### src/rtl/spi_main_node.sv
// spi_main_node: serial initiator for the encryption unit's subnode port.
// Shifts a latched key and message block out MSB-first on mosi under cs_enc,
// waits for data_done (bounded by TIMEOUT), then shifts the cipher block back
// in from miso and presents it on result with a one-cycle done pulse.
module spi_main_node #(
    parameter int nk      = 8,
    parameter int nb      = 4,
    parameter int TIMEOUT = 1024
) (
    input  logic              clk,
    input  logic              rst,
    input  logic              start,
    input  logic [32*nk-1:0]  key_in,
    input  logic [32*nb-1:0]  msg_in,
    output logic              mosi,
    output logic              cs_enc,
    input  logic              miso,
    input  logic              data_done,
    output logic              busy,
    output logic              done,
    output logic              err,
    output logic [32*nb-1:0]  result
);

    localparam int KEY_BITS   = 32 * nk;
    localparam int MSG_BITS   = 32 * nb;
    localparam int FRAME_BITS = KEY_BITS + MSG_BITS;
    localparam int CNT_W      = $clog2(KEY_BITS);
    localparam int TMO_W      = $clog2(TIMEOUT + 1);

    localparam logic [CNT_W-1:0] KEY_LAST = CNT_W'(KEY_BITS - 1);
    localparam logic [CNT_W-1:0] MSG_LAST = CNT_W'(MSG_BITS - 1);
    localparam logic [TMO_W-1:0] TMO_LAST = TMO_W'(TIMEOUT);

    typedef enum logic [2:0] {
        IDLE,
        SEND_KEY,
        SEND_MSG,
        WAIT_DONE,
        RECV,
        FINISH
    } state_t;

    state_t                  state;
    state_t                  state_nxt;
    logic [FRAME_BITS-1:0]   tx_shift;
    logic [MSG_BITS-1:0]     rx_shift;
    logic [CNT_W-1:0]        bit_cnt;
    logic [TMO_W-1:0]        tmo_cnt;
    logic                    timed_out;

    // State register.
    // NOTE: every clocked assignment uses <= so all flops update together from pre-edge values.
    always_ff @(posedge clk) begin
        if (rst) begin
            state <= IDLE;
        end else begin
            state <= state_nxt;
        end
    end

    // Next-state decode and Moore outputs.
    // NOTE: every output and state_nxt gets a default first, so no path leaves a latch behind.
    always_comb begin
        state_nxt = state;
        cs_enc    = 1'b1;
        mosi      = 1'b0;
        busy      = 1'b0;
        done      = 1'b0;
        err       = 1'b0;
        case (state)
            IDLE: begin
                if (start) state_nxt = SEND_KEY;
            end
            SEND_KEY: begin
                cs_enc = 1'b0;
                busy   = 1'b1;
                mosi   = tx_shift[FRAME_BITS-1];
                if (bit_cnt == KEY_LAST) state_nxt = SEND_MSG;
            end
            SEND_MSG: begin
                cs_enc = 1'b0;
                busy   = 1'b1;
                mosi   = tx_shift[FRAME_BITS-1];
                if (bit_cnt == MSG_LAST) state_nxt = WAIT_DONE;
            end
            WAIT_DONE: begin
                cs_enc = 1'b0;
                busy   = 1'b1;
                if (data_done) begin
                    state_nxt = RECV;
                end else if (tmo_cnt == TMO_LAST) begin
                    state_nxt = FINISH;
                end
            end
            RECV: begin
                cs_enc = 1'b0;
                busy   = 1'b1;
                if (bit_cnt == MSG_LAST) state_nxt = FINISH;
            end
            FINISH: begin
                done      = 1'b1;
                err       = timed_out;
                state_nxt = IDLE;
            end
            default: state_nxt = IDLE;
        endcase
    end

    // Bit counter, timeout counter, error flag and the result register.
    always_ff @(posedge clk) begin
        if (rst) begin
            bit_cnt   <= '0;
            tmo_cnt   <= '0;
            timed_out <= 1'b0;
            result    <= '0;
        end else begin
            case (state)
                IDLE: begin
                    if (start) begin
                        bit_cnt   <= '0;
                        timed_out <= 1'b0;
                    end
                end
                SEND_KEY: begin
                    bit_cnt <= (bit_cnt == KEY_LAST) ? '0 : bit_cnt + CNT_W'(1);
                    tmo_cnt <= '0;
                end
                SEND_MSG: begin
                    bit_cnt <= (bit_cnt == MSG_LAST) ? '0 : bit_cnt + CNT_W'(1);
                    tmo_cnt <= '0;
                end
                WAIT_DONE: begin
                    if (data_done) begin
                        bit_cnt <= '0;
                    end else if (tmo_cnt == TMO_LAST) begin
                        timed_out <= 1'b1;
                    end else begin
                        tmo_cnt <= tmo_cnt + TMO_W'(1);
                    end
                end
                RECV: begin
                    bit_cnt <= bit_cnt + CNT_W'(1);
                    // Load result on the final sample edge so it is already
                    // valid in the FINISH cycle alongside done.
                    if (bit_cnt == MSG_LAST) result <= {rx_shift[MSG_BITS-2:0], miso};
                end
                default: ;
            endcase
        end
    end

    // Transmit and receive shift registers.
    // NOTE: no reset here; tx_shift is loaded on every accepted start and rx_shift is only observed via result.
    always_ff @(posedge clk) begin
        case (state)
            IDLE:               if (start) tx_shift <= {key_in, msg_in};
            SEND_KEY, SEND_MSG: tx_shift <= {tx_shift[FRAME_BITS-2:0], 1'b0};
            RECV:               rx_shift <= {rx_shift[MSG_BITS-2:0], miso};
            default: ;
        endcase
    end

endmodule

### config.mk
export PLATFORM = ihp-sg13g2
export DESIGN_NAME = spi_main_node
export DESIGN_NICKNAME = d
export VERILOG_FILES = /design/src/rtl/spi_main_node.sv
export SDC_FILE = /design/constraint.sdc
export NUM_CORES = 1
export LEC_CHECK = 0
export ABC_AREA = 0
export BUFFER_PORTS_ARGS = -buffer_cell sg13g2_buf_2
export CAP_MARGIN = 20
export CORE_MARGIN = 35
export CORE_UTILIZATION = 40
export CTS_CLUSTER_SIZE = 4
export DETAILED_ROUTE_END_ITERATION = 8
export GPL_TIMING_DRIVEN = 0
export PLACE_DENSITY = 0.71
export REMOVE_ABC_BUFFERS = 1
export SLEW_MARGIN = 15
export SYNTH_ARGS = -nofsm -noshare
export SYNTH_HDL_FRONTEND = slang
export SYNTH_SLANG_ARGS = --single-unit
### constraint.sdc
create_clock -name clk -period 1.26 [get_ports clk]
set_input_delay 0.252 -clock clk [delete_from_list [all_inputs] [get_ports clk]]
set_output_delay 0.252 -clock clk [all_outputs]
set_load 0.01 [all_outputs]
### After elaboration in Yosys (flattened, before gate mapping)

Cells that the tools add are included.

* bits in registers: 662

* add/subtract/negate cells: 2
* multiplexer cells: 26
* reduce and logical (&&, ||, !) cells: 13
* equality and inequality tests: 17

Operators with widths (count)
* $pmux 384 s2: 1
* $mux 384: 1
* $pmux 8 s5: 1
* $mux 8: 4
* $mux 11: 2
* $pmux 11 s2: 1
* $mux 3: 6
* $ne 2x2->1 const B: 8
* $pmux 3 s5: 1
* $add 11x1->11 const B: 1
* $eq 11x11->1 const B: 1
* $add 8x1->8 const B: 1
* $eq 8x7->1 const B: 1
* $eq 8x8->1 const B: 1
* $mux 1: 8
* $eq 3x2->1 const B: 2
* $eq 3x3->1 const B: 2
* $reduce_and 3->1: 2
* $reduce_bool 2->1: 3
* $reduce_and 5->1: 1
* $reduce_bool 5->1: 1
* $reduce_and 2->1: 2
* $reduce_and 4->1: 1
* $reduce_or 4->1: 1
* 5 further kinds: 5

### Logic depth before layout (Yosys ltp)

Gate-level depths: netlist (run 1).

* depth in word-level cells: 4
* mapped depth: 9
* depth with buffers taken out: 4

### Least setup slack after synthesis (run 1)

Ideal clock, no wire load.

* path kind: register -> register
* from: register state[1]
* to: register tx_shift[100]
* cell stages (with the launch flop): 9
* required time: 1.138 ns
* arrival: 1.080 ns
* path slack: 0.058 ns
* clock period less this slack: 1.202 ns
* cells stage by stage: dfrbpq_1 -> buf_16 -> xor2_1 -> and2_2 -> buf_16 -> buf_16 -> buf_16 -> mux2_1 -> mux2_1

* word-level cells in the longest chain between the ends: 4

RTL lines
* start: declaration: RTL line 44 `state_t state;`
* start signal: assignment: RTL line 58 `state <= state_nxt;`
* $eq 3x1->1 / $eq 3x2->1 (equally long branches): RTL line 156 `case (state)`
* $reduce_or 2->1 (no line)
* $reduce_bool 2->1 (no line)
* $reduce_and 2->1 (no line)
* end signal: assignment: RTL line 157 `IDLE: if (start) tx_shift <= {key_in, msg_in};`
* end signal: assignment: RTL line 158 `SEND_KEY, SEND_MSG: tx_shift <= {tx_shift[FRAME_BITS-2:0], 1'b0};`
* end: declaration: RTL line 46 `logic [FRAME_BITS-1:0] tx_shift;`

Parallel ways exist; a longest one is shown, timed or not.
A chain may end at the register's enable or synchronous reset.

### Final worst setup path (run 1)

* from: register state[1]
* to: register tx_shift[129]

The elaborated chain is that of the path after synthesis.

==> run metrics, run 1 <==
status complete, but fails checks; failing checks fanout limit, setup timing; register area approximately 32000 um^2; Die Y-Extent 450.3 um; final setup TNS -186.66 ns; Die W 450.3 um; Nets 4277; endpoints failing hold 0; final setup fails 656; row count slightly below 100; Pleak 4.628 uW; Power Total approximately 100000 uW; Area after DPL 65210 um^2; initial antenna violation count 2; post-layout min period 1.704 ns; beginning of the worst hold path miso; share of layout cells above drive strength 1 between 20 and 30%; worst-margin pin slew just under 0.4 ns; CTS tree built; power density cells roughly 1200 nW/um^2; H-tree depth 5; post-route cell area 82850 um^2; Hold Path Depth 2; DRT Pass-1 Iters 4; RSZ-0062 raised after global routing yes; crit-path max FO 4; Cell Area, Synth 57840 um^2; clock sinks about 660; WL final 140000 um; Yosys top cell area share 56.07%; grt ovf 0; DP Wirelength just over 100000 um; largest net degree at the start of global routing 17; Initial Util 40.66%; clock latency on the worst-skew pair 0.40 ns; fill count around 6600; Hold-fix buffers, CTS 0; ys flop type dfrbpq_1; Crit Path Class reg2reg; DR WL/cell roughly 36 um; wire length on Metal2 70760 um; leading area contributor after synthesis dfrbpq_1; critical path launch point type flip-flop; # Taps 0; Unique masters post-synth 35; worst hold endpoint rx_shift[0]; period utilization 135.2%; Total GRT Usage 8.573%; first-pass GRT wire length between 150000 and 200000 um; max-cap viol count 0; Post-route DRC 0; worst reg2reg setup slack -0.44 ns; Via Count 21950; Num CTS Buffers 215; clk slew on worst S/H paths 0.02 ns; Worst setup EP type flip-flop; core area 142300 um^2; Critical Path AT 1.97 ns; Worst R2R End tx_shift[129]; combined area of the multi-input logic cells around 21000 um^2; clk_skew 0.01702 ns; relative slew slack roughly 84%; Hold Crit Class in2reg; post-route ant nets 0; yosys warns 1; worst-case reg-to-reg path depth 15; Syn Area/Cell between 20 and 30 um^2; IO buf count 521; Synth-to-Final Area Change 43.25%; f_max 586.9 MHz; Clock Path Buffers 4; fin. max-slew vios 0; reg2reg start state[1]; Die ar. 202700 um^2; max-fanout violation count 1; Syn Inst Count 2287; synth top area cells dfrbpq_1 (56%), mux2_1 (28%), buf_16 (3.3%); total length of routed Metal3 wires about 67000 um; RD Place Congestion 0.5927; Seq/Total Area, Yosys 56.07%; Synth Register Bits 662; initial DRC count approximately 1000; n_diodes 0; Max VDD drop around 13 mV; vias in the first global route 24000; Metal4 routed WL 2315 um; IO Count 522; final worst-path setup slack -0.4439 ns; DR vias/cell 5.638; critical path data required time 1.53 ns; root buf cell buf_16
## stage by stage
stage,worst slack [ns],hold WS [ns],std cells,utilization [%]
6_report,-0.4439,0.05907,3893,58.24
5_1_grt,-0.5414,0.006786,3893,58.24
2_1_floorplan,-9.101,0.2654,2742,-
3_5_place_dp,-1.827,0.2927,3552,45.84
4_1_cts,-0.5371,0.002070,3875,57.81
3_3_place_gp,-14.16,0.2902,3263,44.36
## layout by cell type, fill, tap and decap left out, drive strengths merged
cell	count
or2	2
nor2b	4
a21oi	138
xor2	5
nand3b	3
nand3	134
inv	14
mux2	897
xnor2	10
nand2b	2
buf	1150
o21ai	136
a221oi	1
or4	2
nor4	5
and4	2
or3	4
nand4	8
nor2	18
tiehi	662
and3	2
and2	5
a21o	5
dfrbpq	662
nor3	11
a22oi	3
nand2	8
## critical path: stages (launching register included)
cell	delay (ns)
dfrbpq_2	0.21
buf_16	0.09
xor2_1	0.12
and2_2	0.14
buf_1	0.10
buf_8	0.09
buf_8	0.06
buf_8	0.07
buf_16	0.07
buf_16	0.07
buf_16	0.07
buf_16	0.07
buf_16	0.07
buf_1	0.07
mux2_1	0.17
mux2_1	0.12
## synthesized netlist by cell type, types with 4 or more instances
cell type and count:
a21o_1 5, a21oi_1 138, and2_1 4, buf_1 25
buf_16 42, buf_2 26, buf_4 81, buf_8 32
dfrbpq_1 662, inv_1 13, mux2_1 897, nand2_1 8
nand3_1 134, nand4_1 8, nor2_1 16, nor2b_1 4
nor3_1 8, o21ai_1 136, or3_1 4, xnor2_1 10
xor2_1 5
## metal layers
| metal | track usage (%) | share of wire (%) | up-vias |
|---|---|---|---|
| Metal1 | - | - | 11410 |
| Metal2 | 19.42 | 51 | 10150 |
| Metal3 | 15.09 | 48 | 378 |
| Metal4 | 0.1504 | 1.7 | 8 |
| Metal5 | 0 | 0.063 | - |
## how the worst max path moves through the flow
stage | slack [ns] | cells past startpoint | startpoint | endpoint
3_3_place_gp | -14.16 | 4 | state[1] | tx_shift[218]
5_1_grt | -0.54 | 9 | state[1] | mosi
2_1_floorplan | -9.10 | 4 | state[1] | tx_shift[100]
3_5_place_dp | -1.83 | 12 | state[1] | tx_shift[206]
6_report | -0.44 | 15 | state[1] | tx_shift[129]
4_1_cts | -0.54 | 10 | state[1] | mosi
## sequential cells by signal, summed over array words and instances (netlist names)
register and flops:
tx_shift 384, result 128, tmo_cnt 11, bit_cnt 8, state 3, rx_shift 127, timed_out 1
## final cells by class
type / count / area share [%]
sequential: 662 / 39.15
multi-input combinational: 1405 / 25.49
timing repair buffer: 929 / 17.37
clock buffer: 221 / 12.10
tie: 662 / 5.799
inverter: 13 / 0.08759
clock inverter: 1 / 0.008759
## cell families after synthesis
kind of cell,synth area share (%)
other,0.01255
flip-flops,56.07
XOR/XNOR,0.3764
multiplexers,28.14
AND/OR/NAND/NOR,3.438
AO/OA/AOI/OAI,4.489
buffers and inverters,7.475
## power by group
group | total, uW | internal (uW) | switching, uW
Combinational | 27100 | 18800 | 8220
Sequential | 39300 | 37200 | 2120
Clock | 34400 | 25400 | 9020
## timing repair
item / 4_1_cts / 5_1_grt
cloned: 0 / 0
resized for setup: 769 / 63
endpoints found under the setup margin: 665 / 663
setup buffers: 106 / 37
pin swaps: 57 / 34
Power figures use the tool's default switching activity.
==> run 2: changes to the inputs <==
CORE_UTILIZATION = 52   (was 40)
PLACE_DENSITY = 0.87   (was 0.71)
SETUP_SLACK_MARGIN = 0.05   (was not set)
==> run 2 against run 1 <==
Sequential cell count stayed put; cell count down 1.5%; the flow still finishes with violations (fanout limit, setup timing); clock skew decreased by 0.0016 ns; final area decreased by 3.7%; hold slack better by 0.065 ns; via count grew 8.6%; global-route usage increased by 2.4 points; clock-buffer cell count is the same; core utilization rose by 15 points; maximum frequency is 5.4% lower; worst setup slack worse by 0.098 ns.
==> run metrics, run 2 (synthesized netlist as in run 1, its figures left out) <==
share of layout cells above drive strength 1 a little over a quarter; endpoints failing hold 0; row count 87; # placed instances 3550; vias in the first global route roughly 24000; Max VDD drop 20.81 mV; RD Place Congestion 0.6151; Crit Path Class reg2reg; Pleak 2.784 uW; failing checks fanout limit, setup timing; Die ar. 162800 um^2; period utilization 143.0%; crit-path max FO 8; Via Count 23840; DR vias/cell 6.215; f_max roughly 550 MHz; most frequent cells in the layout mux2_1 (896), tiehi (662), dfrbpq_1 (657); IO Count 522; WL final 157400 um; RSZ-0062 raised after global routing yes; initial antenna violation count 0; Largest register FFs 384; Top Registers tx_shift: 384 flops, result: 128 flops, rx_shift: 127 flops; final setup TNS -159.60 ns; Fin Hold WS 0.1243 ns; clk slew on worst S/H paths about 0.020 ns; Die W 403.5 um; Num CTS Buffers 215; commonest non-fill, non-tap cell in the layout mux2_1; Worst setup EP type flip-flop; Initial Util 52.80%; first-pass GRT wire length slightly above 200000 um; Non-Filler Instances 3836; Clock Path Buffers 4; Synth-to-Final Area Change 37.89%; Hold Crit Class in2reg; max-fanout violation count 1; power density cells 1240 nW/um^2; grt ovf 0; worst-margin pin slew 0.3206 ns; final setup fails 630; DRT Pass-1 Iters 5; clk_skew 0.01544 ns; IO buf count around 520; critical path launch point type flip-flop; max-cap viol count 0; final core utilization about 73%; Post-route DRC 0; final worst-path setup slack -0.5420 ns; Die Y-Extent 403.5 um; initial DRC count 1620; Nets 4220; most flop-heavy register tx_shift; largest net degree at the start of global routing 17; Total GRT Usage 11.01%; fin. max-slew vios 0; Critical Path AT 2.07 ns; worst reg2reg setup slack -0.54 ns; # Taps 0; n_diodes 0; clock sinks 662; post-layout min period between 1.5 and 2 ns; critical path data required time 1.53 ns; Power Total 98860 uW; clock latency on the worst-skew pair 0.41 ns; DP Wirelength 99830 um; root buf cell buf_16; post-route ant nets 0; status complete, but fails checks; relative slew slack 87.21%; core area 109600 um^2; H-tree depth 5; CTS tree built; DR WL/cell 41.04 um
## run 2: metal layers
layer / GRT usage (%) / routed length [um] / part of all wire, % / vias up
Metal2: 27.02 / 83210 / 53 / 11600
Metal5: 0 / 93 / 0.059 / -
Metal3: 17.64 / 66760 / 42 / 942
Metal4: 0.2576 / 7362 / 4.7 / 13
Metal1: - / - / - / 11290
## run 2: metrics by stage
| stage | cell area [um^2] | setup slack (ns) |
|---|---|---|
| final | 79760 | -0.5420 |
| after global routing | 79760 | -0.6159 |
| after CTS | 76950 | -0.5381 |
| after detailed placement | 65190 | -1.689 |
| after global placement | 63110 | -13.47 |
| after floorplan | 58380 | -9.101 |
## run 2: timing repair
| item | CTS | global route |
|---|---|---|
| pin swaps | 11 | 23 |
| endpoints found under the hold margin | 1 | 0 |
| hold buffers | 1 | 0 |
| gates resized for setup | 277 | 326 |
| setup buffers | 25 | 44 |
| setup endpoints to repair | 665 | 664 |
## run 2: worst paths after layout
path / from / end / cells past startpoint
worst max-delay path: state[1] / tx_shift[317] / 15
worst min register to register: result[108] / result[108] / 2
worst min-delay path: data_done / tmo_cnt[8] / 4
worst max register to register: state[1] / tx_shift[317] / 15
## run 2: cell type report
type	instances	area, um^2
tie cells	662	4805
clock buffers	221	10020
flip-flops and latches	662	32440
multi-input cells	1405	21130
clock inverters	1	7.258
fillers	3817	29790
repair buffers	872	11280
inverters	13	72.58
## run 2: worst max-delay path, stage by stage, from the launching register on
cell and delay, ns:
dfrbpq_2 0.19, buf_8 0.08, buf_16 0.06, xor2_1 0.13
and2_2 0.17, buf_8 0.09, buf_16 0.07, buf_16 0.06
buf_1 0.13, buf_16 0.11, buf_16 0.07, buf_16 0.06
buf_16 0.06, buf_16 0.07, mux2_1 0.18, mux2_1 0.15
## run 2: power by group
part	switching, uW	internal, uW
registers	2570	37200
logic	8460	15900
clock network	9320	25400
total	20300	78500
==> run 3: changes to the inputs <==
CELL_PAD_IN_SITES_DETAIL_PLACEMENT = 1   (was not set)
CELL_PAD_IN_SITES_GLOBAL_PLACEMENT = 1   (was not set)
CORE_ASPECT_RATIO = 0.75   (was not set)
CORE_UTILIZATION = 35   (was 52)
PLACE_DENSITY = 0.72   (was 0.87)
==> run 3 against run 2 <==
The flow still finishes with violations (fanout limit, setup timing); clock skew is 0.0058 ns higher; sequential power is 1% lower; via count is 12% lower; combinational power is 2% lower; core utilization is 23 points lower; total power is 1.2% lower; worst setup slack better by 0.096 ns; global-route usage is 3.3 points lower; clock-buffer cell count stayed put; die area is 40% higher; non-clock buffer count is 2 lower.
==> run metrics, run 3 (synthesized netlist as in run 1, its figures left out) <==
status complete, but fails checks; failing checks fanout limit, setup timing; Pleak between 5 and 6 uW; row count 92; worst-margin pin slew 0.2979 ns; RD Place Congestion 0.5741; clock latency on the worst-skew pair about 0.42 ns; relative slew slack about nine tenths; share of layout cells above drive strength 1 26.92%; root buf cell buf_16; worst-case reg-to-reg path depth 14; critical path data required time 1.01 ns; Via Count around 21000; H-tree depth 5; Net Sw Frac between 10% and 20%; Total GRT Usage roughly 7.7%; Metal2 Use GR 17.45%; most flop-heavy register tx_shift; Clock Path Buffers 4; RSZ-0062 raised after global routing yes; max-cap viol count 0; period utilization 135.4%; Critical Path AT 1.45 ns; clk_skew 0.02127 ns; Metal4 GRT Util 0%; initial DRC count 725; Top Registers tx_shift: 384 flops, result: 128 flops, rx_shift: 127 flops; Nets 4218; largest net degree at the start of global routing 17; Reg power frac roughly two fifths; Hold Crit Class in2reg; beginning of the worst hold path msg_in[53]; gr busiest metal Metal2; final worst-path setup slack -0.4465 ns; Max VDD drop 22.23 mV; critical path launch point type flip-flop; fin. max-slew vios 0; Pint 78770 uW; first-pass GRT wire length a little under 200000 um; DR vias/cell between 5 and 6; DP Wirelength 108200 um; Largest register FFs 384; Setup WS pre-CTS -1.448 ns; Crit Path Class reg2out; Worst setup EP type output pin; # Taps 0; total length of routed Metal3 wires 67570 um; commonest non-fill, non-tap cell in the layout mux2_1; clock sinks 662; Initial Util 35.47%; IO buf count 521; endpoints failing hold 0; Clk network pwr share 35.4%; Synth-to-Final Area Change 39.20%; IO Count roughly 520; final setup fails slightly below 600; DRT Pass-1 Iters 4; Die Y-Extent 422.1 um; core area 163100 um^2; worst reg2reg setup slack -0.44 ns; Metal4 routed WL roughly 300 um; Comb power frac between 20 and 25%; Power Total 97640 uW; DR WL/cell approximately 37 um; worst hold endpoint tx_shift[53]; Non-Filler Instances around 3800; Die W 539.4 um; grt ovf 0; most frequent cells in the layout mux2_1 (894), tiehi (662), dfrbpq_1 (655); Num CTS Buffers 215; Post-route DRC 0; WL final ~140000 um; wire length on Metal2 74060 um; vias in the first global route 23760; initial antenna violation count 0; Die ar. 227700 um^2; global routing usage on Metal3 13.64%; max-fanout violation count 1; # placed instances 3539; crit-path max FO 4; n_diodes 0; post-layout min period 1.706 ns; power density cells around 1200 nW/um^2; Hold Path Depth 3; Worst R2R End tx_shift[65]; f_max between 500 and 600 MHz; reg2reg start state[1]; CTS tree built; Psw ~19000 uW; post-route ant nets 0; clk slew on worst S/H paths about 0.020 ns
==> run 3: worst max-delay path by stage <==
stage / startpoint / endpoint
after global routing: state[1] / mosi
final: state[1] / mosi
after detailed placement: state[1] / tx_shift[65]
after global placement: state[1] / tx_shift[127]
after floorplan: state[1] / tx_shift[100]
after CTS: state[1] / mosi
==> run 3: per-stage QoR <==
stage	hold WS [ns]	util [%]	setup TNS (ns)	area, um^2
6_report	0.1170	49.37	-145.41	80510
5_1_grt	0.02023	49.37	-200.54	80510
4_1_cts	0.01751	47.19	-150.32	76950
3_5_place_dp	0.2939	39.93	-614.75	65110
3_3_place_gp	0.2877	38.70	-7082.68	63110
2_1_floorplan	0.2654	-	-4632.39	58380
==> run 3: final cells by class <==
type,count,area (um^2)
clock inverters,1,7.258
multi-input cells,1405,21120
fillers,9827,82570
clock buffers,221,10020
tie cells,662,4805
flip-flops and latches,662,32440
repair buffers,870,12040
inverters,13,72.58
==> run 3: what timing repair did <==
action                                 in CTS  in global routing
pin swaps                                  10                 55
endpoints found under the hold margin       2                  0
setup endpoints to repair                 665                662
hold buffers                                1                  0
resized for setup                         347                356
setup buffers                              14                 60
==> run 3: power by group through the flow <==
| stage | sequential, uW | combinational, uW | clock (uW) |
|---|---|---|---|
| 2_1_floorplan | 33400 | 9310 | 0 |
| 3_3_place_gp | 32100 | 9300 | 0 |
| 3_5_place_dp | 39400 | 17300 | 0 |
| 4_1_cts | 39300 | 19700 | 34900 |
| 5_1_grt | 39800 | 25200 | 35900 |
| 6_report | 39300 | 23700 | 34600 |
==> run 3: critical path: stages, from the launching register on <==
cell and delay [ns]:
dfrbpq_2 0.19, buf_8 0.08, buf_16 0.06, xor2_1 0.13, and2_2 0.15, buf_8 0.09
buf_16 0.08, buf_16 0.07, buf_16 0.06, and2_1 0.07, buf_2 0.08
==> run 3: metal layers <==
metal   share of wire [%]  up-vias
Metal5             0.0049        -
Metal4               0.21        2
Metal3                 48       80
Metal2                 52     9536
Metal1                  -    11310
